$ cat config.mk
export PLATFORM = ihp-sg13g2
export DESIGN_NAME = lsu_mem_master
export DESIGN_NICKNAME = d
export VERILOG_FILES = /design/src/rtl/lsu_mem_master.sv
export SDC_FILE = /design/constraint.sdc
export NUM_CORES = 1
export LEC_CHECK = 0
export ABC_AREA = 1
export BUFFER_PORTS_ARGS = -buffer_cell sg13g2_buf_1
export CAP_MARGIN = 20
export CORE_AREA = 22 22 197 200
export DETAILED_ROUTE_END_ITERATION = 10
export DIE_AREA = 0 0 219 222
export GPL_TIMING_DRIVEN = 1
export PLACE_DENSITY_LB_ADDON = 0.1
export SLEW_MARGIN = 20
export SYNTH_ARGS = -nofsm -noshare
export SYNTH_HDL_FRONTEND = slang
export SYNTH_SLANG_ARGS = --single-unit
$ cat constraint.sdc
create_clock -name clk -period 1.2 [get_ports clk]
set_input_delay 0.24 -clock clk [delete_from_list [all_inputs] [get_ports clk]]
set_output_delay 0.24 -clock clk [all_outputs]
set_load 0.01 [all_outputs]
$ cat src/rtl/lsu_mem_master.sv
// Load/store unit driving a word-organised data memory; sub-word stores are read-modify-write.
// Optional LSU_MISALIGN_TRAP_EN: flag misaligned requests instead of forcing natural alignment.
module lsu_mem_master (
    input  logic        clk,
    input  logic        rst,
    input  logic        req_valid,
    output logic        req_ready,
    input  logic        req_we,
    input  logic [1:0]  req_size,
    input  logic        req_unsigned,
    input  logic [31:0] req_addr,
    input  logic [31:0] req_wdata,
    output logic        rsp_valid,
    output logic [31:0] rsp_rdata,
    output logic        rsp_misaligned,
    output logic        mem_we,
    output logic [31:0] mem_addr,
    output logic [31:0] mem_wd,
    input  logic [31:0] mem_rd
);

    localparam int unsigned XLEN = 32;
    localparam int unsigned HALF = 16;
    localparam int unsigned BYTE = 8;

    typedef enum logic [1:0] {
        S_IDLE   = 2'd0,
        S_ACCESS = 2'd1,
        S_MERGE  = 2'd2,
        S_RESP   = 2'd3
    } state_t;

    state_t            state;
    logic [1:0]        off_q;
    logic              byte_q;
    logic              word_q;
    logic              we_q;
    logic              uns_q;
    logic              mis_q;
    logic [HALF-1:0]   wdata_q;
    logic              mem_we_q;
    logic [XLEN-1:0]   mem_wd_q;

    logic              acc_word;
    logic              acc_half;
    logic              acc_mis;
    logic [XLEN-1:0]   acc_addr;
    logic              acc_full_wr;

    // Select the addressed lane of a word and extend it to XLEN.
    function automatic logic [XLEN-1:0] load_extract(
        input logic [XLEN-1:0] w,
        input logic [1:0]      off,
        input logic            is_byte,
        input logic            is_word,
        input logic            uns
    );
        logic [BYTE-1:0] b;
        logic [HALF-1:0] h;
        logic [XLEN-1:0] r;
        case (off)
            2'd0:    b = w[7:0];
            2'd1:    b = w[15:8];
            2'd2:    b = w[23:16];
            default: b = w[31:24];
        endcase
        h = off[1] ? w[31:16] : w[15:0];
        if (is_word) begin
            r = w;
        end else if (is_byte) begin
            r = uns ? {24'h0, b} : {{24{b[BYTE-1]}}, b};
        end else begin
            r = uns ? {16'h0, h} : {{16{h[HALF-1]}}, h};
        end
        return r;
    endfunction

    // Replace the addressed byte or half lane of the old word with store data.
    function automatic logic [XLEN-1:0] store_merge(
        input logic [XLEN-1:0] old,
        input logic [1:0]      off,
        input logic            is_byte,
        input logic [HALF-1:0] wd
    );
        logic [XLEN-1:0] r;
        r = old;
        if (is_byte) begin
            case (off)
                2'd0:    r[7:0]   = wd[7:0];
                2'd1:    r[15:8]  = wd[7:0];
                2'd2:    r[23:16] = wd[7:0];
                default: r[31:24] = wd[7:0];
            endcase
        end else if (off[1]) begin
            r[31:16] = wd;
        end else begin
            r[15:0] = wd;
        end
        return r;
    endfunction

    // Request decode: alignment check (trap build) or forced natural alignment.
    always_comb begin
        acc_word = req_size[1];
        acc_half = (req_size == 2'b01);
`ifdef LSU_MISALIGN_TRAP_EN
        acc_mis  = (acc_half && req_addr[0]) || (acc_word && (req_addr[1:0] != 2'b00));
        acc_addr = req_addr;
`else
        acc_mis  = 1'b0;
        if (acc_word) begin
            acc_addr = {req_addr[31:2], 2'b00};
        end else if (acc_half) begin
            acc_addr = {req_addr[31:1], 1'b0};
        end else begin
            acc_addr = req_addr;
        end
`endif
        acc_full_wr = req_we && acc_word && !acc_mis;
    end

    assign req_ready = (state == S_IDLE) && !rst;
    assign mem_we    = mem_we_q && !rst;
    assign mem_wd    = mem_we ? mem_wd_q : '0;

    always_ff @(posedge clk) begin
        if (rst) begin
            state          <= S_IDLE;
            off_q          <= '0;
            byte_q         <= 1'b0;
            word_q         <= 1'b0;
            we_q           <= 1'b0;
            uns_q          <= 1'b0;
            mis_q          <= 1'b0;
            wdata_q        <= '0;
            mem_we_q       <= 1'b0;
            mem_wd_q       <= '0;
            mem_addr       <= '0;
            rsp_valid      <= 1'b0;
            rsp_rdata      <= '0;
            rsp_misaligned <= 1'b0;
        end else begin
            case (state)
                S_IDLE: begin
                    if (req_valid) begin
                        state    <= S_ACCESS;
                        off_q    <= acc_addr[1:0];
                        byte_q   <= (req_size == 2'b00);
                        word_q   <= acc_word;
                        we_q     <= req_we;
                        uns_q    <= req_unsigned;
                        mis_q    <= acc_mis;
                        wdata_q  <= req_wdata[HALF-1:0];
                        mem_addr <= {acc_addr[31:2], 2'b00};
                        // Word stores write during ACCESS, so arm the write here.
                        mem_we_q <= acc_full_wr;
                        mem_wd_q <= acc_full_wr ? req_wdata : '0;
                    end
                end
                S_ACCESS: begin
                    if (mis_q) begin
                        state          <= S_RESP;
                        mem_addr       <= '0;
                        rsp_valid      <= 1'b1;
                        rsp_rdata      <= '0;
                        rsp_misaligned <= 1'b1;
                    end else if (!we_q) begin
                        state     <= S_RESP;
                        mem_addr  <= '0;
                        rsp_valid <= 1'b1;
                        rsp_rdata <= load_extract(mem_rd, off_q, byte_q, word_q, uns_q);
                    end else if (word_q) begin
                        state     <= S_RESP;
                        mem_addr  <= '0;
                        mem_we_q  <= 1'b0;
                        mem_wd_q  <= '0;
                        rsp_valid <= 1'b1;
                        rsp_rdata <= '0;
                    end else begin
                        state    <= S_MERGE;
                        mem_we_q <= 1'b1;
                        mem_wd_q <= store_merge(mem_rd, off_q, byte_q, wdata_q);
                    end
                end
                S_MERGE: begin
                    state     <= S_RESP;
                    mem_addr  <= '0;
                    mem_we_q  <= 1'b0;
                    mem_wd_q  <= '0;
                    rsp_valid <= 1'b1;
                    rsp_rdata <= '0;
                end
                default: begin
                    state          <= S_IDLE;
                    rsp_valid      <= 1'b0;
                    rsp_rdata      <= '0;
                    rsp_misaligned <= 1'b0;
                end
            endcase
        end
    end

endmodule

==> Word level (Yosys, flattened, before mapping) <==
Cells that the tools add are included.
{ "word_totals": {"register_bits": 123, "inputBits": 103, "out_inout_bits": 100} }
{ "op_classes": {"n_eq_ne": 8, "mux": 39, "bitwise": 3, "reduce_logical": 16} }
{ "ops": {"columns": ["operator", "count"], "rows": [
  ["32-bit 2-to-1 mux", 14],
  ["32-bit case mux with 3 select lines", 2],
  ["32-bit case mux with 2 select lines", 1],
  ["16-bit 2-to-1 mux", 3],
  ["8-bit 2-to-1 mux", 4],
  ["8-bit case mux with 3 select lines", 1],
  ["1-bit 2-to-1 mux", 9],
  ["2-bit by 1-bit equality test with 1-bit output (second input constant)", 3],
  ["2-bit logical NOT", 3],
  ["1-bit case mux with 3 select lines", 2],
  ["2-bit case mux with 3 select lines", 1],
  ["2-bit AND reduction", 3],
  ["3-bit AND reduction", 2],
  ["3-bit OR reduction", 2],
  ["2-bit equality test (second input constant)", 2],
  ["2-bit 2-to-1 mux", 2],
  ["2-bit != test (second input constant)", 2],
  ["1-bit logical AND", 3],
  ["3-bit != test (second input constant)", 1],
  ["1-bit NOT", 3],
  ["3-bit nonzero test", 1],
  ["2-bit OR reduction", 1],
  ["1-bit logical NOT", 1]
]} }

==> Depth between registers and ports, before layout <==
Gate-level depths: netlist (run 1).
{ "logic_depth": {"ltp_word": 7, "ltp_mapped": 14} }

==> Worst setup path before layout (run 1) <==
No wires, ideal clock.
{ "synth_path": {"path_kind": "register -> register", "from": "reg off_q[1]", "to": "reg rsp_rdata[26]", "setup_ns": 0.126, "t_arrival_ns": 1.014, "setup_slack_ns": 0.060, "path_stages_with_launch": 14, "period_less_slack_ns": 1.140, "cell_sequence": "dfrbpq_1 buf_16 nand2_2 nor2b_2 nor2_2 nand2_2 nand3_1 buf_4 nand3_1 nand2_2 buf_8 nand2_2 nand2_2 a21oi_2"} }
{ "synth_via": {"elab_chain_cells": 7} }
{ "synth_lines": {"columns": ["element", "line_no", "text"], "rows": [
  ["from (decl)", "34", "logic [1:0] off_q;"],
  ["from (signal assigned)", "147", "off_q <= acc_addr[1:0];"],
  ["2-bit equality test, or another cell as far along", "61", "case (off)"],
  ["8-bit case mux with 3 select lines", "61", null],
  ["32-bit 2-to-1 mux", "71", "r = uns ? {24'h0, b} : {{24{b[BYTE-1]}}, b};"],
  ["32-bit 2-to-1 mux *", "70", "end else if (is_byte) begin"],
  ["32-bit 2-to-1 mux *", "68", "if (is_word) begin"],
  ["32-bit 2-to-1 mux *", "167", "end else if (!we_q) begin"],
  ["32-bit case mux with 2 select lines *", "143", "case (state)"],
  ["to (signal assigned)", "171", "rsp_rdata <= load_extract(mem_rd, off_q, byte_q, word_q, uns_q);"],
  ["to (decl)", "14", "output logic [31:0] rsp_rdata,"]
]} }
Mark *: on every way between the ends. The rest lies on a longest branch, timed or not.
A chain may end at the register's enable or synchronous reset.

==> Worst setup path after layout (run 1) <==
{ "layout_path": {"from": "reg mem_we_q", "to": "out mem_wd[18]"} }
{ "layout_via": {"elab_chain_cells": 2} }
{ "layout_lines": {"columns": ["element", "line_no", "text"], "rows": [
  ["from (decl)", "41", "logic mem_we_q;"],
  ["from (signal assigned)", "156", "mem_we_q <= acc_full_wr;"],
  ["1-bit logical AND", "123", "assign mem_we = mem_we_q && !rst;"],
  ["32-bit 2-to-1 mux", "124", "assign mem_wd = mem_we ? mem_wd_q : '0;"],
  ["to (decl)", "18", "output logic [31:0] mem_wd,"]
]} }
No other way between the ends.

==> flow_summary.ini, run 1 <==
[die]
pin_count = 203
die_area_um2 = 48600
start_util_pct = 39.6
tap-cell-count = 0
rows = 46
die_w_um = 219
die_y_um = 222
coreArea_um2 = 30400

[grt]
grt_pass1_vias = 7067
grt_max_degree = 17
grt_pass1_wl_um = 49100
overflow = 0
track_usage_pct = 9.08
grt_antenna_before_repair = 0

[run_status]
violations = fanout limit, setup timing
status = complete, but fails checks

[timing]
slew_viol_final = 0
fin_worst_skew_ns = 0.00651
hold_viol_final = 0
setup-tns-final_ns = -0.262
rsz0062_at_grt = yes
layout_min_cycle_time_ns = 1.22
timing.fmax_mhz = 816
slew_headroom_pct = 89.5
setup_violations = 26
layout_setup_ws_ns = -0.0249
fin_crit_sh_pct = 102
drv_fanout = 1
worstMarginPinSlew_ns = 0.263

[placement]
gp_congestion = 0.567
dp_slack_ns = -0.110
place_inst = 1188
io_buffers = 199
placement.cell_area_um2 = 14800
place_hpwl_um = 27000

[worst_hold_path]
hold_path_class = in -> reg
min_delay_path_depth = 3

[logic_synthesis]
yosys-top-cells-area = dfrbpq_1 49%, nand2_1 8.5%, a21oi_1 7.8%
yosys.area.top_type = dfrbpq_1
synth_warnings = 1
synth_commonest_cells = 141 x nand2_1, 120 x dfrbpq_1, 103 x a21oi_1, 69 x inv_1, 68 x o21ai_1
synth_ff_type = dfrbpq_1
syn-cell-area_um2 = 12000
synthCells = 816
ys_seq_area_share_pct = 48.9
synth_cell_type_count = 31
yosysMostFrequentCell = nand2_1
syn-mean-instance-area_um2 = 14.7
synth-seq-cells = 120
netlist.area_leader.share_pct = 48.9

[critical_path]
endpoint_kind = output pin
ff2ff_path_depth = 10
max_stage_delay_ns = 0.18
start_kind = flip-flop
path_cells = nand2_2 -> buf_8 -> buf_16 -> nor2b_1 -> buf_2
worstPathMaxFanout = 8
critPathArrivalTime_ns = 0.98
slowest_stage = dfrbpq_2
r2r_slack_ns = 0.02
worstSetupPathType = reg -> out
cp.required_ns = 0.96

[pwr]
intPower_uw = 10700
ir_drop_v = 0.0165
switchingPower_uw = 2780
swShare_pct = 20.7
p_per_area_nw_per_um2 = 790
seq_power_share_pct = 45.2
p_clk_share_pct = 41.3
p_leak_uw = 0.920
combPwrFrac_pct = 13.5

[clocking]
numCtsBuffers = 49
cts_tree = done
clkTransAtPathRegs_ns = 0.02
root_buffer = buf_8
clkSinkCount = 120
clock_path_buffers = 3
htree_levels = 5
clk_latency_ns = 0.37
hold_buffers = 0

[drt]
drt_pre_antenna_iters = 4
wl_um = 33000
routedWlPerCell_um = 26.2
drtIter0Drc = 297
num_vias = 6595
drc_errors = 0
detail-route-antenna-nets = 0
viasPerCell = 5.24

[cells_and_area]
drive_gt1_share_pct = 20.0
finalNonFillerCells = 1259
synthToLayoutAreaGrowth_pct = 41.5
nets = 1356
fin_area_um2 = 17000
diodes = 0

[flow_run]
cap_viol_max_count = 0
[layer usage]
metal	track usage, %	up-vias	share of wire (%)	routed length (um)
Metal5	0	-	0.23	77
Metal4	0.139	2	1.9	638
Metal3	15.2	85	46	15200
Metal2	21.7	2913	52	17100
Metal1	-	3595	-	-
[worst max-delay path: cells and delay by family (launching register included)]
kind	cells	cell delay, ns
buffers and inverters	3	0.29
DFF	1	0.18
and+or+nand+nor	2	0.14
[worst paths after layout]
| path | from | endpoint |
|---|---|---|
| worst max-delay path | mem_we_q | mem_wd[18] |
| worst min-delay path | req_wdata[14] | wdata_q[14] |
| worst max register to register | off_q[1] | rsp_rdata[11] |
| worst min register to register | rsp_rdata[22] | rsp_rdata[22] |
[power by group through the flow]
stage               clock network (uW)  registers, uW  logic (uW)
floorplan                            0           6100         997
global placement                     0           6110        1610
detailed placement                   0           6110        1620
CTS                               5620           6080        1680
global route                      5860           6110        2020
finish                            5550           6080        1820
[repair_timing]
action,CTS,global route
pin swaps,0,13
resized for setup,54,78
cloned,0,0
setup buffers,2,12
setup endpoints to repair,70,121
[cells in the final DEF (no fill, tap or decap), drive strengths merged, types with 3 or more instances in the layout]
cell    count
nor3        4
tiehi     120
a21oi     114
nand2b      6
tielo       3
dfrbpq    120
buf       380
nand3b      3
o21ai      68
nand2     169
nor2       67
nand3      20
a22oi      53
nor2b      19
a21o       12
inv        82
a221oi     17
[flip-flops by register name (all words and copies together), names as in the netlist]
register,count
byte_q,1
mem_addr,30
mem_wd_q,32
mem_we_q,1
off_q,2
rsp_rdata,32
rsp_valid,1
state,2
uns_q,1
wdata_q,16
we_q,1
word_q,1
[kinds of logic (layout without fill, tap and decap cells)]
logic type             after synthesis  in the layout  synth area share (%)
buffers and inverters              140            462                  9.15
and+or+nand+nor                    290            290                  19.6
DFF                                120            120                  48.9
other                                2            123                 0.121
AOI/OAI and AO/OA                  264            264                  22.3
[stage by stage]
| step | hold slack [ns] | power [uW] | utilization, % |
|---|---|---|---|
| 4_1_cts | 0.0371 | 13400 | 54.5 |
| 6_report | 0.0547 | 13400 | 56.0 |
| 2_1_floorplan | 0.280 | 7090 | - |
| 5_1_grt | 0.0323 | 14000 | 56.0 |
| 3_5_place_dp | 0.295 | 7730 | 48.8 |
| 3_3_place_gp | 0.293 | 7720 | 48.8 |
[layout make-up]
class,instances,area [um2]
clock inverters,8,43.5
repair buffers,331,3020
inverters,74,443
multi-input cells,554,5240
flip-flops and latches,120,5890
clock buffers,49,1500
tie cells,123,893
fillers,1812,13400
Note: power is estimated with default switching activity, not from simulation.
==> run 2, diff against run 1 <==
BUFFER_PORTS_ARGS = -buffer_cell sg13g2_buf_2   (was -buffer_cell sg13g2_buf_1)
REMOVE_ABC_BUFFERS = 1   (was not set)
clock period = 1.5 ns   (was 1.2 ns; I/O delays follow)
==> run 2 against run 1 <==
Against the previous run: power shrank 22%; the run ends with fanout limit unresolved; wire length shrank 1.4%; critical path depth is the same; count of clock-buffer cells in the layout is the same; via count shrank 0.56%; combinational power shrank 30%; global-route usage shrank 0.12 points; die area is the same; core utilization shrank 2.1 points; cell count shrank 2.6%; register-to-register slack gained 0.14 ns; largest power group unchanged; non-clock buffer count shrank 33.
==> flow_summary.ini, run 2 (synthesis gave the netlist of run 1 again) <==
[clocking]
hold_buffers = 0
postCtsSetupRepairBufs = 0
cts_tree = done
post_cts_resized = 0
clock_path_buffers = 3
clkSinkCount = 120
numCtsBuffers = 49
clkTransAtPathRegs_ns = 0.02
root_buffer = buf_8
clk_latency_ns = 0.37
htree_levels = 5

[pwr]
combPwrFrac_pct = 12.1
switchingPower_uw = 2140
intPower_uw = 8410
seq_power_share_pct = 46.1
swShare_pct = 20.3
p_per_area_nw_per_um2 = 644
p_leak_uw = 0.955
ir_drop_v = 0.0114
p_clk_share_pct = 41.9

[run_status]
status = complete, but fails checks
violations = fanout limit

[die]
die_area_um2 = 48600
die_y_um = 222
coreArea_um2 = 30400
rows = 46
start_util_pct = 39.6
pin_count = 203
tap-cell-count = 0
die_w_um = 219

[critical_path]
endpoint_kind = output pin
critPathArrivalTime_ns = 1.07
max_stage_delay_ns = 0.22
worstPathMaxFanout = 6
crit_family = buffers and inverters
start_kind = flip-flop
worstSetupPathType = reg -> out
crit_start = state[0]
reg2reg_from = off_q[1]
cp.required_ns = 1.20
path_cells = nor2_1 -> inv_1 -> buf_1 -> nor2_2 -> buf_2
crit_buf_inv = 3
slowest_stage = dfrbpq_1

[timing]
rsz0062_at_grt = no
setup_violations = 0
setup-tns-final_ns = 0
drv_fanout = 1
timing.fmax_mhz = 727
hold_viol_final = 0
slew_viol_final = 0
fin_worst_skew_ns = 0.00654
worstMarginPinSlew_ns = 0.443
fin_crit_sh_pct = 91.7
slew_headroom_pct = 82.3
whs_ns = 0.108
layout_setup_ws_ns = 0.125
layout_min_cycle_time_ns = 1.37

[grt]
grt_max_degree = 17
overflow = 0
grt_antenna_before_repair = 0
grt_pass1_vias = 6857
track_usage_pct = 8.96
grt_pass1_wl_um = 48200

[placement]
place_hpwl_um = 26700
dp_slack_ns = 0.159
gp_congestion = 0.585
io_buffers = 199

[cells_and_area]
nets = 1323
synthToLayoutAreaGrowth_pct = 36.2
utilization_pct = 53.9
final_common_cell = buf_2
nFillCells = 1821
reg_top3 = mem_wd_q (32), rsp_rdata (32), mem_addr (30)
drive_gt1_share_pct = 25.7
mostFrequentLayoutCells = 207 x buf_2, 141 x nand2_1, 120 x dfrbpq_1, 120 x tiehi, 103 x a21oi_1
diodes = 0

[drt]
routedWlPerCell_um = 26.5
drt_pre_antenna_iters = 4
wl_um = 32500
drc_errors = 0
num_vias = 6558
drtIter0Drc = 280
detail-route-antenna-nets = 0
viasPerCell = 5.35

[flow_run]
cap_viol_max_count = 0

[worst_hold_path]
hold_path_class = in -> reg
hold_start = req_wdata[12]
run 2: final timing paths:
path	slack, ns	endpoint	cells past startpoint
max reg2reg	0.16	mem_wd_q[25]	7
min	0.11	wdata_q[12]	3
min reg2reg	0.30	rsp_rdata[12]	2
max	0.13	req_ready	5
run 2: power by group through the flow:
| stage | registers (uW) | logic (uW) | clock network, uW |
|---|---|---|---|
| 5_1_grt | 4880 | 1430 | 4650 |
| 4_1_cts | 4860 | 1280 | 4470 |
| 2_1_floorplan | 4890 | 658 | 0 |
| 6_report | 4860 | 1280 | 4420 |
| 3_3_place_gp | 4890 | 1270 | 0 |
| 3_5_place_dp | 4890 | 1270 | 0 |
run 2: area by class of cell:
class                      instances  area [um2]  share of cell area [%]
sequential                       120        5880                    35.9
multi-input combinational        554        5040                    30.8
timing repair buffer             298        2600                    15.9
clock buffer                      49        1500                    9.18
tie                              123         893                    5.45
inverter                          74         426                    2.60
clock inverter                     8        43.5                   0.266
run 2: routing by layer:
metal / routed length, um / global-route usage [%]
Metal2: 16400 / 21.5
Metal5: 0 / 0
Metal4: 633 / 0.120
Metal3: 15500 / 15.0
run 2: worst min-delay path, stage by stage:
cell and delay (ns):
buf_2 0.06, inv_1 0.03, a21oi_1 0.05
run 2: through the flow:
step	cells	power (uW)	instance area, um2
after CTS	1226	10600	16400
final	1226	10600	16400
after detailed placement	1169	6170	14800
after global placement	1169	6160	14800
after global routing	1226	11000	16400
after floorplan	871	5550	12200
